File: src/rtl/bus_interface_unit_pkg.sv
`default_nettype none
// ============================================================================
// Module      : bus_interface_unit_pkg
// Description : Shared definitions for the core: ALU op codes and the
//               bus-interface-unit state encoding and bus-phase constants.
// Contents    : alu_op_t     - ALU operation select
//               biu_state_t  - bus interface unit FSM states
//               c_rw_read / c_rw_write - levels of the rw_pin strobe
// Revision    : 1.0 - initial release
// ============================================================================
package bus_interface_unit_pkg;

    // ALU operation select used by the execute stage.
    typedef enum logic [2:0] {
        ALU_ADD = 3'd0,
        ALU_SUB = 3'd1,
        ALU_AND = 3'd2,
        ALU_OR  = 3'd3,
        ALU_XOR = 3'd4,
        ALU_SHL = 3'd5,
        ALU_SHR = 3'd6,
        ALU_PASS = 3'd7
    } alu_op_t;

    // Bus interface unit transfer phases.
    typedef enum logic [1:0] {
        ST_IDLE = 2'd0,
        ST_ADDR = 2'd1,
        ST_DATA = 2'd2,
        ST_DONE = 2'd3
    } biu_state_t;

    // rw_pin levels; the bus idles in the read direction.
    localparam logic c_rw_read  = 1'b1;
    localparam logic c_rw_write = 1'b0;

endpackage : bus_interface_unit_pkg
`default_nettype wire

File: src/rtl/bus_interface_unit.sv
`default_nettype none
// ============================================================================
// Module      : bus_interface_unit
// Description : Bridges single-cycle core requests onto a narrow multiplexed
//               pin bus: the address goes out LSB slice first with ale high,
//               followed by one data phase that may be stretched by rdy_pin
//               and is cut short by a saturating wait-state timeout.
// Ports       : clk, rst             - clock, synchronous active-high reset
//               req, we, addr, wdata - core request (sampled in IDLE)
//               busy, ack, err, rdata- core status / read data
//               pin_out, pin_oe      - multiplexed address/write-data pins
//               pin_in               - read-data pins
//               rw_pin, ale, rdy_pin - bus direction, address strobe, ready
// Revision    : 1.0 - initial release
// ============================================================================
module bus_interface_unit
    import bus_interface_unit_pkg::*;
#(
    parameter int ADDR_W   = 16,
    parameter int PIN_W    = 8,
    parameter int DATA_W   = 8,
    parameter int MAX_WAIT = 15
) (
    input  logic              clk,
    input  logic              rst,
    input  logic              req,
    input  logic              we,
    input  logic [ADDR_W-1:0] addr,
    input  logic [DATA_W-1:0] wdata,
    output logic              busy,
    output logic              ack,
    output logic              err,
    output logic [DATA_W-1:0] rdata,
    output logic [PIN_W-1:0]  pin_out,
    input  logic [PIN_W-1:0]  pin_in,
    output logic [PIN_W-1:0]  pin_oe,
    output logic              rw_pin,
    output logic              ale,
    input  logic              rdy_pin
);

    localparam int NBEATS = ADDR_W / PIN_W;
    localparam int BEAT_W = (NBEATS > 1) ? $clog2(NBEATS) : 1;
    localparam int WAIT_W = (MAX_WAIT > 0) ? $clog2(MAX_WAIT + 1) : 1;
    localparam int IDX_W  = (ADDR_W > 1) ? $clog2(ADDR_W) : 1;

    localparam logic [BEAT_W-1:0] c_last_beat = BEAT_W'(NBEATS - 1);
    localparam logic [WAIT_W-1:0] c_max_wait  = WAIT_W'(MAX_WAIT);

    generate
        if ((ADDR_W % PIN_W) != 0) begin : g_chk_addr_w
            $error("ADDR_W must be a multiple of PIN_W");
        end
        if (DATA_W != PIN_W) begin : g_chk_data_w
            $error("DATA_W must equal PIN_W");
        end
    endgenerate

    biu_state_t          r_state;
    biu_state_t          w_state_nxt;

    logic [ADDR_W-1:0]   r_addr;
    logic                r_we;
    logic [DATA_W-1:0]   r_wdata;
    logic [BEAT_W-1:0]   r_beat;
    logic [WAIT_W-1:0]   r_wait;
    logic                r_timeout;
    logic [DATA_W-1:0]   r_rdata;

    logic                w_capture;
    logic                w_beat_inc;
    logic                w_wait_inc;
    logic                w_timeout_set;
    logic                w_rdata_load;
    logic [IDX_W-1:0]    w_slice_base;

    // Bit offset of the address slice for the current beat.
    assign w_slice_base = IDX_W'(r_beat) * IDX_W'(PIN_W);

    // ------------------------------------------------------------------
    // State register
    // ------------------------------------------------------------------
    always_ff @(posedge clk) begin
        if (rst) begin
            r_state <= ST_IDLE;
        end else begin
            r_state <= w_state_nxt;
        end
    end

    // ------------------------------------------------------------------
    // Next-state and output decode
    // ------------------------------------------------------------------
    always_comb begin
        w_state_nxt   = r_state;
        w_capture     = 1'b0;
        w_beat_inc    = 1'b0;
        w_wait_inc    = 1'b0;
        w_timeout_set = 1'b0;
        w_rdata_load  = 1'b0;
        busy          = 1'b1;
        ack           = 1'b0;
        err           = 1'b0;
        pin_out       = '0;
        pin_oe        = '0;
        ale           = 1'b0;
        rw_pin        = c_rw_read;

        case (r_state)
            ST_IDLE: begin
                busy = 1'b0;
                if (req) begin
                    w_capture   = 1'b1;
                    w_state_nxt = ST_ADDR;
                end
            end

            ST_ADDR: begin
                ale     = 1'b1;
                rw_pin  = r_we ? c_rw_write : c_rw_read;
                pin_out = r_addr[w_slice_base +: PIN_W];
                if (r_beat == c_last_beat) begin
                    w_state_nxt = ST_DATA;
                end else begin
                    w_beat_inc = 1'b1;
                end
            end

            ST_DATA: begin
                rw_pin = r_we ? c_rw_write : c_rw_read;
                if (r_we) begin
                    pin_out = r_wdata;
                    pin_oe  = '1;
                end
                // The counter only advances on a stretched cycle; once it sits
                // at MAX_WAIT a further not-ready cycle ends the transfer.
                if (rdy_pin) begin
                    w_rdata_load = ~r_we;
                    w_state_nxt  = ST_DONE;
                end else if (r_wait == c_max_wait) begin
                    w_timeout_set = 1'b1;
                    w_state_nxt   = ST_DONE;
                end else begin
                    w_wait_inc = 1'b1;
                end
            end

            ST_DONE: begin
                ack         = 1'b1;
                err         = r_timeout;
                w_state_nxt = ST_IDLE;
            end

            default: begin
                w_state_nxt = ST_IDLE;
            end
        endcase
    end

    // ------------------------------------------------------------------
    // Transfer datapath registers
    // ------------------------------------------------------------------
    always_ff @(posedge clk) begin
        if (rst) begin
            r_addr    <= '0;
            r_we      <= 1'b0;
            r_wdata   <= '0;
            r_beat    <= '0;
            r_wait    <= '0;
            r_timeout <= 1'b0;
            r_rdata   <= '0;
        end else begin
            if (w_capture) begin
                r_addr    <= addr;
                r_we      <= we;
                r_wdata   <= wdata;
                r_beat    <= '0;
                r_wait    <= '0;
                r_timeout <= 1'b0;
            end
            if (w_beat_inc) begin
                r_beat <= r_beat + 1'b1;
            end
            if (w_wait_inc) begin
                r_wait <= r_wait + 1'b1;
            end
            if (w_timeout_set) begin
                r_timeout <= 1'b1;
            end
            if (w_rdata_load) begin
                r_rdata <= pin_in;
            end
        end
    end

    assign rdata = r_rdata;

endmodule : bus_interface_unit
`default_nettype wire

File: config.mk
export PLATFORM = ihp-sg13g2
export DESIGN_NAME = bus_interface_unit
export DESIGN_NICKNAME = d
export VERILOG_FILES = /design/src/rtl/bus_interface_unit_pkg.sv /design/src/rtl/bus_interface_unit.sv
export SDC_FILE = /design/constraint.sdc
export NUM_CORES = 1
export LEC_CHECK = 0
export BUFFER_PORTS_ARGS = -buffer_cell sg13g2_buf_2
export CAP_MARGIN = 20
export CORE_MARGIN = 20
export CORE_UTILIZATION = 45
export CTS_CLUSTER_DIAMETER = 30
export DETAILED_ROUTE_END_ITERATION = 12
export GPL_ROUTABILITY_DRIVEN = 0
export PLACE_DENSITY = 0.69
export SETUP_SLACK_MARGIN = 0.1
export SYNTH_ARGS = -nofsm -noshare
export SYNTH_HDL_FRONTEND = slang
export SYNTH_SLANG_ARGS = --single-unit
File: constraint.sdc
create_clock -name clk -period 1.2 [get_ports clk]
set_clock_uncertainty 0.05 [all_clocks]
set_input_delay 0.12 -clock clk [delete_from_list [all_inputs] [get_ports clk]]
set_output_delay 0.12 -clock clk [all_outputs]
set_load 0.02 [all_outputs]
==> results of run 1 <==
==> flip-flops by register name, indices dropped and copies added (netlist names) <==
signal and cells:
r_beat 1, r_we 1, r_wait 4, r_timeout 1, r_state 2, r_wdata 8, r_addr 16, rdata 8
==> metrics by stage <==
| step | setup slack (ps) | util, % | total power, µW |
|---|---|---|---|
| 2_1_floorplan | 227 | - | 2200 |
| 3_3_place_gp | 103 | 56.3 | 2290 |
| 3_5_place_dp | 80.4 | 56.3 | 2290 |
| 4_1_cts | 45.8 | 63.2 | 2970 |
| 5_1_grt | -36.3 | 68.0 | 3110 |
| 6_report | 26.0 | 68.0 | 3010 |
==> metal layers <==
layer / track usage (%) / vias up
Metal1: - / 1072
Metal2: 17.3 / 851
Metal3: 9.96 / 36
Metal4: 0 / 0
Metal5: 0 / -
==> worst register-to-register path: stages, from the launching register on <==
cell and delay, ps:
dfrbpq_2 200, buf_1 70, or2_2 140, or2_1 170, buf_2 150, nand2_1 70, a21oi_2 60
==> how the worst max path moves through the flow <==
stage | startpoint | to | slack (ps) | cells after the start
2_1_floorplan | r_state[1]$_SDFFE_PP0P_ | pin_out[0] | 230 | 5
3_3_place_gp | r_state[0]$_SDFFE_PP0P_ | r_addr[3]$_SDFFE_PP0P_ | 100 | 5
3_5_place_dp | r_state[1]$_SDFFE_PP0P_ | r_addr[0]$_SDFFE_PP0P_ | 80 | 5
4_1_cts | r_state[1]$_SDFFE_PP0P_ | pin_out[5] | 50 | 6
5_1_grt | r_state[1]$_SDFFE_PP0P_ | pin_out[4] | -40 | 6
6_report | r_state[1]$_SDFFE_PP0P_ | pin_out[4] | 30 | 6
==> cell type report <==
cell class	instances	area, µm²	share of cell area [%]
clock buffer	9	131	2.28
multi-input combinational	158	1610	28.1
sequential	41	2010	35.1
tie	41	298	5.18
clock inverter	7	38.1	0.664
timing repair buffer	130	1580	27.5
inverter	12	67.1	1.17
==> cell usage after synthesis, drive strengths merged <==
cell and count:
nand3 3, or3 1, nand3b 2, xnor2 1
nor2b 5, mux2 8, tiehi 1, or2 2
o21ai 2, nand2b 2, a22oi 10, inv 12
nor3 4, and4 1, nor2 7, and2 3
a21oi 39, buf 22, nand2 68, dfrbpq 41
==> cell families (layout without fill, tap and decap cells) <==
kind of cell / count (synthesis) / after routing / synth area share [%]
other: 1 / 41 / 0.185
AOI/OAI and AO/OA: 51 / 51 / 15.0
DFF: 41 / 41 / 51.1
buffers and inverters: 34 / 158 / 7.98
muxes: 8 / 8 / 3.69
xor gates and xnor gates: 1 / 1 / 0.369
and+or+nand+nor: 98 / 98 / 21.7
==> power breakdown <==
group | internal, µW | switching (µW) | total (µW)
logic | 221 | 198 | 419
registers | 1930 | 26.7 | 1960
clock network | 293 | 341 | 634
==> repair_timing <==
item	4_1_cts	5_1_grt
setup endpoints to repair	34	21
endpoints found under the hold margin	15	13
setup buffers	8	6
resized for setup	15	21
hold buffers	15	13
pin swaps	6	2
==> impl_metrics.csv, run 1 <==
group,metric,value,unit
worst_setup_path,crit_slowest_cell,"dfrbpq_2",
timing,fin_hold_ws,9.12,ps
cts,tritoncts,"built",
power,vdd_drop_max,3200,µV
worst_setup_path,crit_path_end_kind,"output pin",
worst_setup_path,crit_family,"buffers and inverters",
place,dp.final_hpwl,6160,µm
grt,antenna_found_initial,0,
floorplan,die_x,133,µm
min_path,holdCritPathClass,"input pin to register",
grt,overflow,0,
timing,hold_violations,0,
cts,clk_pin_slew_worst_paths,50,ps
routing,drcViolationCount,0,
routing,metal4WireLength,179,µm
worst_setup_path,crit_top_cell,"buf_8",
grt,grt_pass1_vias,1987,
floorplan,die_area,17800,µm²
timing,setup_tns,0,ps
routing,dr_total_vias,1959,
min_path,hold_start,"rst",
cts,insertion_delay,230,ps
timing,finalCritPeriodShare,97.8,%
grt,grt_pass1_wl,12600,µm
timing,tightest_slew,281,ps
run_status,status,"finished clean",
worst_setup_path,max_stage_delay,200,ps
final_layout,drive_gt1_share,35.4,%
floorplan,tap-cell-count,0,
routing,dr.pass1.iters,4,
routing,route.metal3.wl,3570,µm
synth,syn_area,3930,µm²
power,power.density,524,nW/µm²
synth,netlist_top_cells_area,"dfrbpq_1 (51%), nand2_1 (8.9%), a21oi_2 (7.4%)",
synth,yosysUniqueCellTypes,28,
floorplan,die_h,133,µm
timing,relSlewSlack,88.8,%
timing,slew_violations,0,
worst_setup_path,cp.arrival,1000,ps
place,dp_cells,340,
synth,yosys_warnings,1,
worst_setup_path,worstSetupStartpointType,"register",
worst_setup_path,r2r_setup_slack,160,ps
cts,clkSinkCount,41,
synth,seq_area_frac_synth,51.1,%
routing,top_layer,"Metal4",
routing,via_per_inst,4.92,
cts,h-tree-depth,3,
timing,min_period,1170,ps
synth,syn_inst,234,
routing,postRouteAntennaNets,0,
grt,grtUsageTotal,6.57,%
timing,fmax,852,MHz
cts,cts_max_path_buffers,2,
worst_setup_path,critPathRequiredTime,1030,ps
min_path,hold_depth,2,
synth,ys_ff_latch,41,
synth,synth_area_per_cell,16.8,µm²
grt,grt_max_degree,9,
final_layout,fillers,425,
final_layout,area_growth,45.9,%
flow_run,cap_violations,0,
cts,clockRootBuffer,"buf_4",
timing,setup_violations,0,
min_path,min_to,"r_state[1]$_SDFFE_PP0P_",
worst_setup_path,reg2reg_depth,6,
worst_setup_path,critical_path.cell_chain,"nor2b_2 -> and2_2 -> buf_8 -> a22oi_1 -> inv_1 -> buf_8",
routing,wl_per_cell,21.4,µm
worst_setup_path,r2r_start,"r_state[1]$_SDFFE_PP0P_",
floorplan,coreArea,8450,µm²
final_layout,final_area,5740,µm²
worst_setup_path,crit-reg2reg-capture,"r_addr[0]$_SDFFE_PP0P_",
final_layout,layout_commonest_cell,"buf_2",
final_layout,diodes,0,
power,leakage,0.209,µW
place,placement.io_buffers,65,
floorplan,start_util,46.6,%
routing,metal2_length,4760,µm
cts,cts_buffers,9,
final_layout,final_nets,430,
final_layout,layout_common_cells,"buf_2 (64), nand2_1 (48), tiehi (41)",
timing,rsz0062_at_grt,"true",
final_layout,final_cells,398,
timing,drv_fanout,0,
routing,routed_wl,8510,µm
worst_setup_path,path_class,"register to output pin",
worst_setup_path,crit_buf_inv,3,
place,dpl_cell_area,4760,µm²
floorplan,rows,24,
floorplan,pin_count,66,
routing,drt_iter0_markers,101,
worst_setup_path,path_max_fanout,8,
synth,synth_area_leader_cell,"dfrbpq_1",
synth,synth_top_area_share,51.1,%
(Power assumes the default switching activity.)
==> run 2: changes to the inputs <==
- BUFFER_PORTS_ARGS: -buffer_cell sg13g2_buf_2 -> -buffer_cell sg13g2_buf_1
- SLEW_MARGIN: default -> 30
==> run 2 against run 1 <==
Against the previous run:
- maximum frequency increased by 1.7%
- register-to-register slack got worse by 30 ps
- critical path type unchanged
- largest power group unchanged
- sequential cell count unchanged
- worst setup slack improved by 19 ps
- critical path depth unchanged
- sequential share of layout area increased by 0.52 points
- power decreased by 0.72%
- combinational power decreased by 3%
- highest routed layer unchanged
- global-route usage about the same
==> impl_metrics.csv, run 2 (synthesis results as in run 1) <==
group,metric,value,unit
timing,min_period,1150,ps
timing,setup_violations,0,
cts,h-tree-depth,3,
final_layout,drive_gt1_share,24.4,%
worst_setup_path,crit_slowest_cell,"dfrbpq_2",
floorplan,coreArea,8450,µm²
cts,clockRootBuffer,"buf_4",
timing,setup_tns,0,ps
grt,overflow,0,
worst_setup_path,worstSetupStartpointType,"register",
flow_run,cap_violations,0,
routing,metal4WireLength,103,µm
run_status,status,"finished clean",
routing,postRouteAntennaNets,0,
timing,drv_fanout,0,
routing,drt_iter0_markers,85,
worst_setup_path,max_stage_delay,200,ps
routing,routed_wl,8360,µm
final_layout,area_growth,43.8,%
final_layout,final_area,5660,µm²
routing,dr_total_vias,1901,
worst_setup_path,cp.arrival,980,ps
place,dpl_cell_area,4640,µm²
floorplan,die_h,133,µm
cts,cts_max_path_buffers,2,
floorplan,die_area,17800,µm²
worst_setup_path,crit_top_cell,"buf_8",
routing,drcViolationCount,0,
timing,fmax,866,MHz
power,combPwrFrac,13.6,%
min_path,holdCritPathClass,"input pin to register",
routing,via_per_inst,4.87,
grt,grt_max_degree,9,
worst_setup_path,critPathRequiredTime,1030,ps
timing,hold_violations,0,
grt,grt_pass1_wl,12700,µm
cts,clk_pin_slew_worst_paths,50,ps
timing,slew_violations,0,
routing,dr.pass1.iters,4,
final_layout,fillers,436,
floorplan,die_x,133,µm
grt,grtUsageTotal,6.53,%
floorplan,start_util,46.6,%
timing,finalCritPeriodShare,96.2,%
power,p_sw,555,µW
worst_setup_path,path_class,"register to output pin",
routing,metal2_length,4850,µm
final_layout,regMostFlops,"r_addr",
floorplan,tap-cell-count,0,
cts,insertion_delay,230,ps
power,leakage,0.213,µW
worst_setup_path,crit_buf_inv,3,
routing,route.metal3.wl,3410,µm
floorplan,pin_count,66,
cts,cts_buffers,9,
timing,rsz0062_at_grt,"true",
floorplan,rows,24,
worst_setup_path,crit_family,"simple AND/OR/NAND/NOR gates",
power,swShare,18.6,%
final_layout,final_nets,422,
timing,tightest_slew,213,ps
worst_setup_path,crit_path_end_kind,"output pin",
cts,tritoncts,"built",
cts,clkSinkCount,41,
place,dp.final_hpwl,6010,µm
power,power.density,528,nW/µm²
timing,relSlewSlack,91.5,%
power,p_int,2430,µW
final_layout,layout_commonest_cell,"buf_1",
power,seqPwrFrac,65.4,%
final_layout,diodes,0,
power,vdd_drop_max,5640,µV
power,power_frac_clock,21.0,%
worst_setup_path,critical_path.cell_chain,"nor2b_2 -> and2_2 -> buf_8 -> a22oi_1 -> inv_1 -> buf_8",
routing,wl_per_cell,21.4,µm
final_layout,largest_register_ffs,16,
place,placement.io_buffers,65,
worst_setup_path,path_max_fanout,7,
grt,grt_pass1_vias,1996,
grt,antenna_found_initial,0,
final_layout,layout_common_cells,"buf_1 (58), nand2_1 (48), tiehi (41)",
-- run 2: cell count changes in the layout (fill, tap and decap cells not counted), sizes merged --
cell  previous run  this run
buf            111       103
-- run 2: final cells by class --
| class | count | area, µm² | area share, % |
|---|---|---|---|
| tie | 41 | 298 | 5.26 |
| clock inverter | 7 | 38.1 | 0.674 |
| sequential | 41 | 2010 | 35.6 |
| clock buffer | 9 | 131 | 2.31 |
| inverter | 12 | 65.3 | 1.15 |
| timing repair buffer | 122 | 1500 | 26.5 |
| multi-input combinational | 158 | 1610 | 28.5 |
-- run 2: tightest hold or removal path, stage by stage --
cell	delay, ps
buf_1	60
nand2_2	40
a21oi_2	40
-- run 2: through the flow --
stage               util [%]  power (µW)  std cells  hold slack (ps)  worst slack (ps)
global placement        55.0        2270        340              235               178
detailed placement      55.0        2270        340              239               125
floorplan                  -        2200        274              169               227
finish                  67.0        2990        390             8.41              45.5
global route            67.0        3100        390           -0.323             -34.5
CTS                     63.6        2960        386             1.17              50.3
-- run 2: path summary, 6_finish.rpt --
path	startpoint	end	slack [ps]	cells after the start
worst max register to register	r_state[1]$_SDFFE_PP0P_	r_wait[3]$_SDFFE_PP0P_	130	6
worst max-delay path	r_state[1]$_SDFFE_PP0P_	pin_out[2]	50	6
worst min-delay path	wdata[7]	r_wdata[7]$_SDFFE_PP0P_	8	3
worst min register to register	rdata[7]$_SDFFE_PP0P_	rdata[7]$_SDFFE_PP0P_	250	2
-- run 2: power by group through the flow --
| stage | Sequential (µW) | Combinational [µW] | Clock [µW] |
|---|---|---|---|
| floorplan | 1970 | 226 | 0 |
| global placement | 1980 | 289 | 0 |
| detailed placement | 1980 | 294 | 0 |
| CTS | 1950 | 368 | 640 |
| global route | 1960 | 442 | 698 |
| finish | 1950 | 407 | 626 |
-- run 2: metal layers --
layer	vias up	track usage, %	share of wire (%)
Metal1	1065	-	-
Metal4	0	0	1.2
Metal3	29	9.42	41
Metal5	-	0	0
Metal2	807	17.8	58
-- run 2: timing repair --
action | 4_1_cts | 5_1_grt
endpoints found under the setup margin | 18 | 46
pin swaps | 2 | 5
hold endpoints to repair | 27 | 1
gates resized for setup | 30 | 26
hold buffers | 27 | 1
setup buffers | 3 | 3
==> run 3: changes to the inputs <==
- PLACE_DENSITY: 0.69 -> 0.71
- clock period: 1.2 -> 1.4 ns (I/O delays scaled with it)
==> run 3 against run 2 <==
Against the previous run:
- clock-buffer cell count unchanged
- hold slack improved by 16 ps
- die area unchanged
- sequential power decreased by 14%
- sequential cell count unchanged
- final area decreased by 14%
- non-clock buffer count decreased by 30
- core utilization decreased by 9.5 points
- register-to-register slack improved by 160 ps
- combinational power decreased by 37%
- via count decreased by 6.5%
- final cell count decreased by 7.7%
==> impl_metrics.csv, run 3 (synthesis results as in run 1) <==
group,metric,value,unit
run_status,status,"finished clean",
routing,dr_total_vias,1778,
worst_setup_path,crit_path_end_kind,"output pin",
power,finalPower,2460,µW
timing,finalCritPeriodShare,86.7,%
cts,clockRootBuffer,"buf_4",
routing,top_layer,"Metal4",
routing,metal2_length,3960,µm
final_layout,regMostFlops,"r_addr",
routing,dr.pass1.iters,4,
min_path,hold_start,"addr[14]",
power,power.density,507,nW/µm²
routing,routed_wl,7410,µm
grt,overflow,0,
grt,grtUsageTotal,6.02,%
power,leakage,0.240,µW
worst_setup_path,crit-reg2reg-capture,"r_addr[2]$_SDFFE_PP0P_",
min_path,min_to,"r_addr[14]$_SDFFE_PP0P_",
final_layout,diodes,0,
worst_setup_path,worstSetupStartpointType,"register",
timing,tightest_slew,271,ps
routing,route.metal3.wl,3380,µm
final_layout,final_nets,392,
cts,hold_buffers,0,
flow_run,cap_violations,0,
min_path,holdCritPathClass,"input pin to register",
floorplan,tap-cell-count,0,
routing,drt_iter0_markers,82,
place,placement.io_buffers,65,
final_layout,area_growth,23.3,%
worst_setup_path,path_class,"register to output pin",
cts,insertion_delay,230,ps
cts,clkSinkCount,41,
routing,postRouteAntennaNets,0,
final_layout,layout_common_cells,"buf_1 (80), nand2_1 (48), tiehi (41)",
routing,drcViolationCount,0,
floorplan,start_util,46.6,%
timing,fin_hold_ws,24.5,ps
timing,slew_violations,0,
cts,clk_pin_slew_worst_paths,50,ps
routing,wl_per_cell,20.6,µm
cts,cts_max_path_buffers,2,
grt,grt_pass1_vias,1851,
timing,rsz0062_at_grt,"false",
final_layout,drive_gt1_share,19.2,%
worst_setup_path,cp.arrival,1020,ps
floorplan,die_h,133,µm
floorplan,pin_count,66,
worst_setup_path,r2r_start,"r_state[0]$_SDFFE_PP0P_",
grt,grt_max_degree,9,
worst_setup_path,critPathRequiredTime,1210,ps
timing,setup_violations,0,
timing,fmax,824,MHz
worst_setup_path,reg2reg_depth,5,
cts,h-tree-depth,3,
final_layout,largest_register_ffs,16,
floorplan,coreArea,8450,µm²
floorplan,rows,24,
final_layout,fillers,493,
worst_setup_path,r2r_setup_slack,290,ps
floorplan,die_area,17800,µm²
grt,antenna_found_initial,0,
routing,via_per_inst,4.94,
timing,hold_violations,0,
min_path,hold_depth,3,
timing,drv_fanout,0,
final_layout,layout_commonest_cell,"buf_1",
routing,metal4WireLength,80,µm
timing,relSlewSlack,89.2,%
grt,grt_pass1_wl,11500,µm
timing,min_period,1210,ps
floorplan,die_x,133,µm
final_layout,final_core_util,57.4,%
power,vdd_drop_max,5710,µV
timing,setup_tns,0,ps
cts,cts_buffers,9,
cts,tritoncts,"built",
place,dp.final_hpwl,5960,µm
worst_setup_path,path_max_fanout,6,
-- run 3: worst max-delay path, cell delays in order, from the launching register on --
cell,delay (ps)
dfrbpq_2,220
nor2b_2,120
and2_2,130
buf_2,100
a22oi_1,70
inv_1,30
buf_1,110
-- run 3: area by class of cell --
type / count / area (µm²) / area share, %
Tie cell: 41 / 298 / 6.13
Clock buffer: 9 / 131 / 2.69
Sequential cell: 41 / 2010 / 41.5
Clock inverter: 7 / 38.1 / 0.785
Timing Repair Buffer: 92 / 695 / 14.3
Inverter: 12 / 65.3 / 1.35
Multi-Input combinational cell: 158 / 1610 / 33.2
-- run 3: what timing repair did --
action,CTS,global route
setup endpoints to repair,7,7
resized for setup,5,7
endpoints found under the hold margin,0,0
setup buffers,0,8
-- run 3: worst max path at each step --
stage	from	end	cells past startpoint
after global routing	r_state[1]$_SDFFE_PP0P_	pin_out[3]	6
after global placement	r_state[0]$_SDFFE_PP0P_	r_addr[1]$_SDFFE_PP0P_	5
after detailed placement	r_state[1]$_SDFFE_PP0P_	r_addr[2]$_SDFFE_PP0P_	5
after CTS	r_state[1]$_SDFFE_PP0P_	pin_out[6]	6
after floorplan	r_state[1]$_SDFFE_PP0P_	pin_out[0]	5
final	r_state[1]$_SDFFE_PP0P_	pin_out[1]	6
-- run 3: through the flow --
step / std cells / instance area, µm² / setup WS [ps]
6_report: 360 / 4850 / 187
5_1_grt: 360 / 4850 / 107
4_1_cts: 352 / 4780 / 121
3_5_place_dp: 336 / 4600 / 294
3_3_place_gp: 336 / 4600 / 299
2_1_floorplan: 274 / 4220 / 407
-- run 3: per-layer routing --
metal / GRT usage, % / vias up
Metal5: 0 / -
Metal1: - / 998
Metal3: 9.34 / 12
Metal2: 15.6 / 768
Metal4: 0 / 0
-- run 3: report_power, final --
group | internal, µW | switching (µW)
Clock | 251 | 278
Combinational | 104 | 152
Sequential | 1650 | 23.0
Total | 2010 | 453
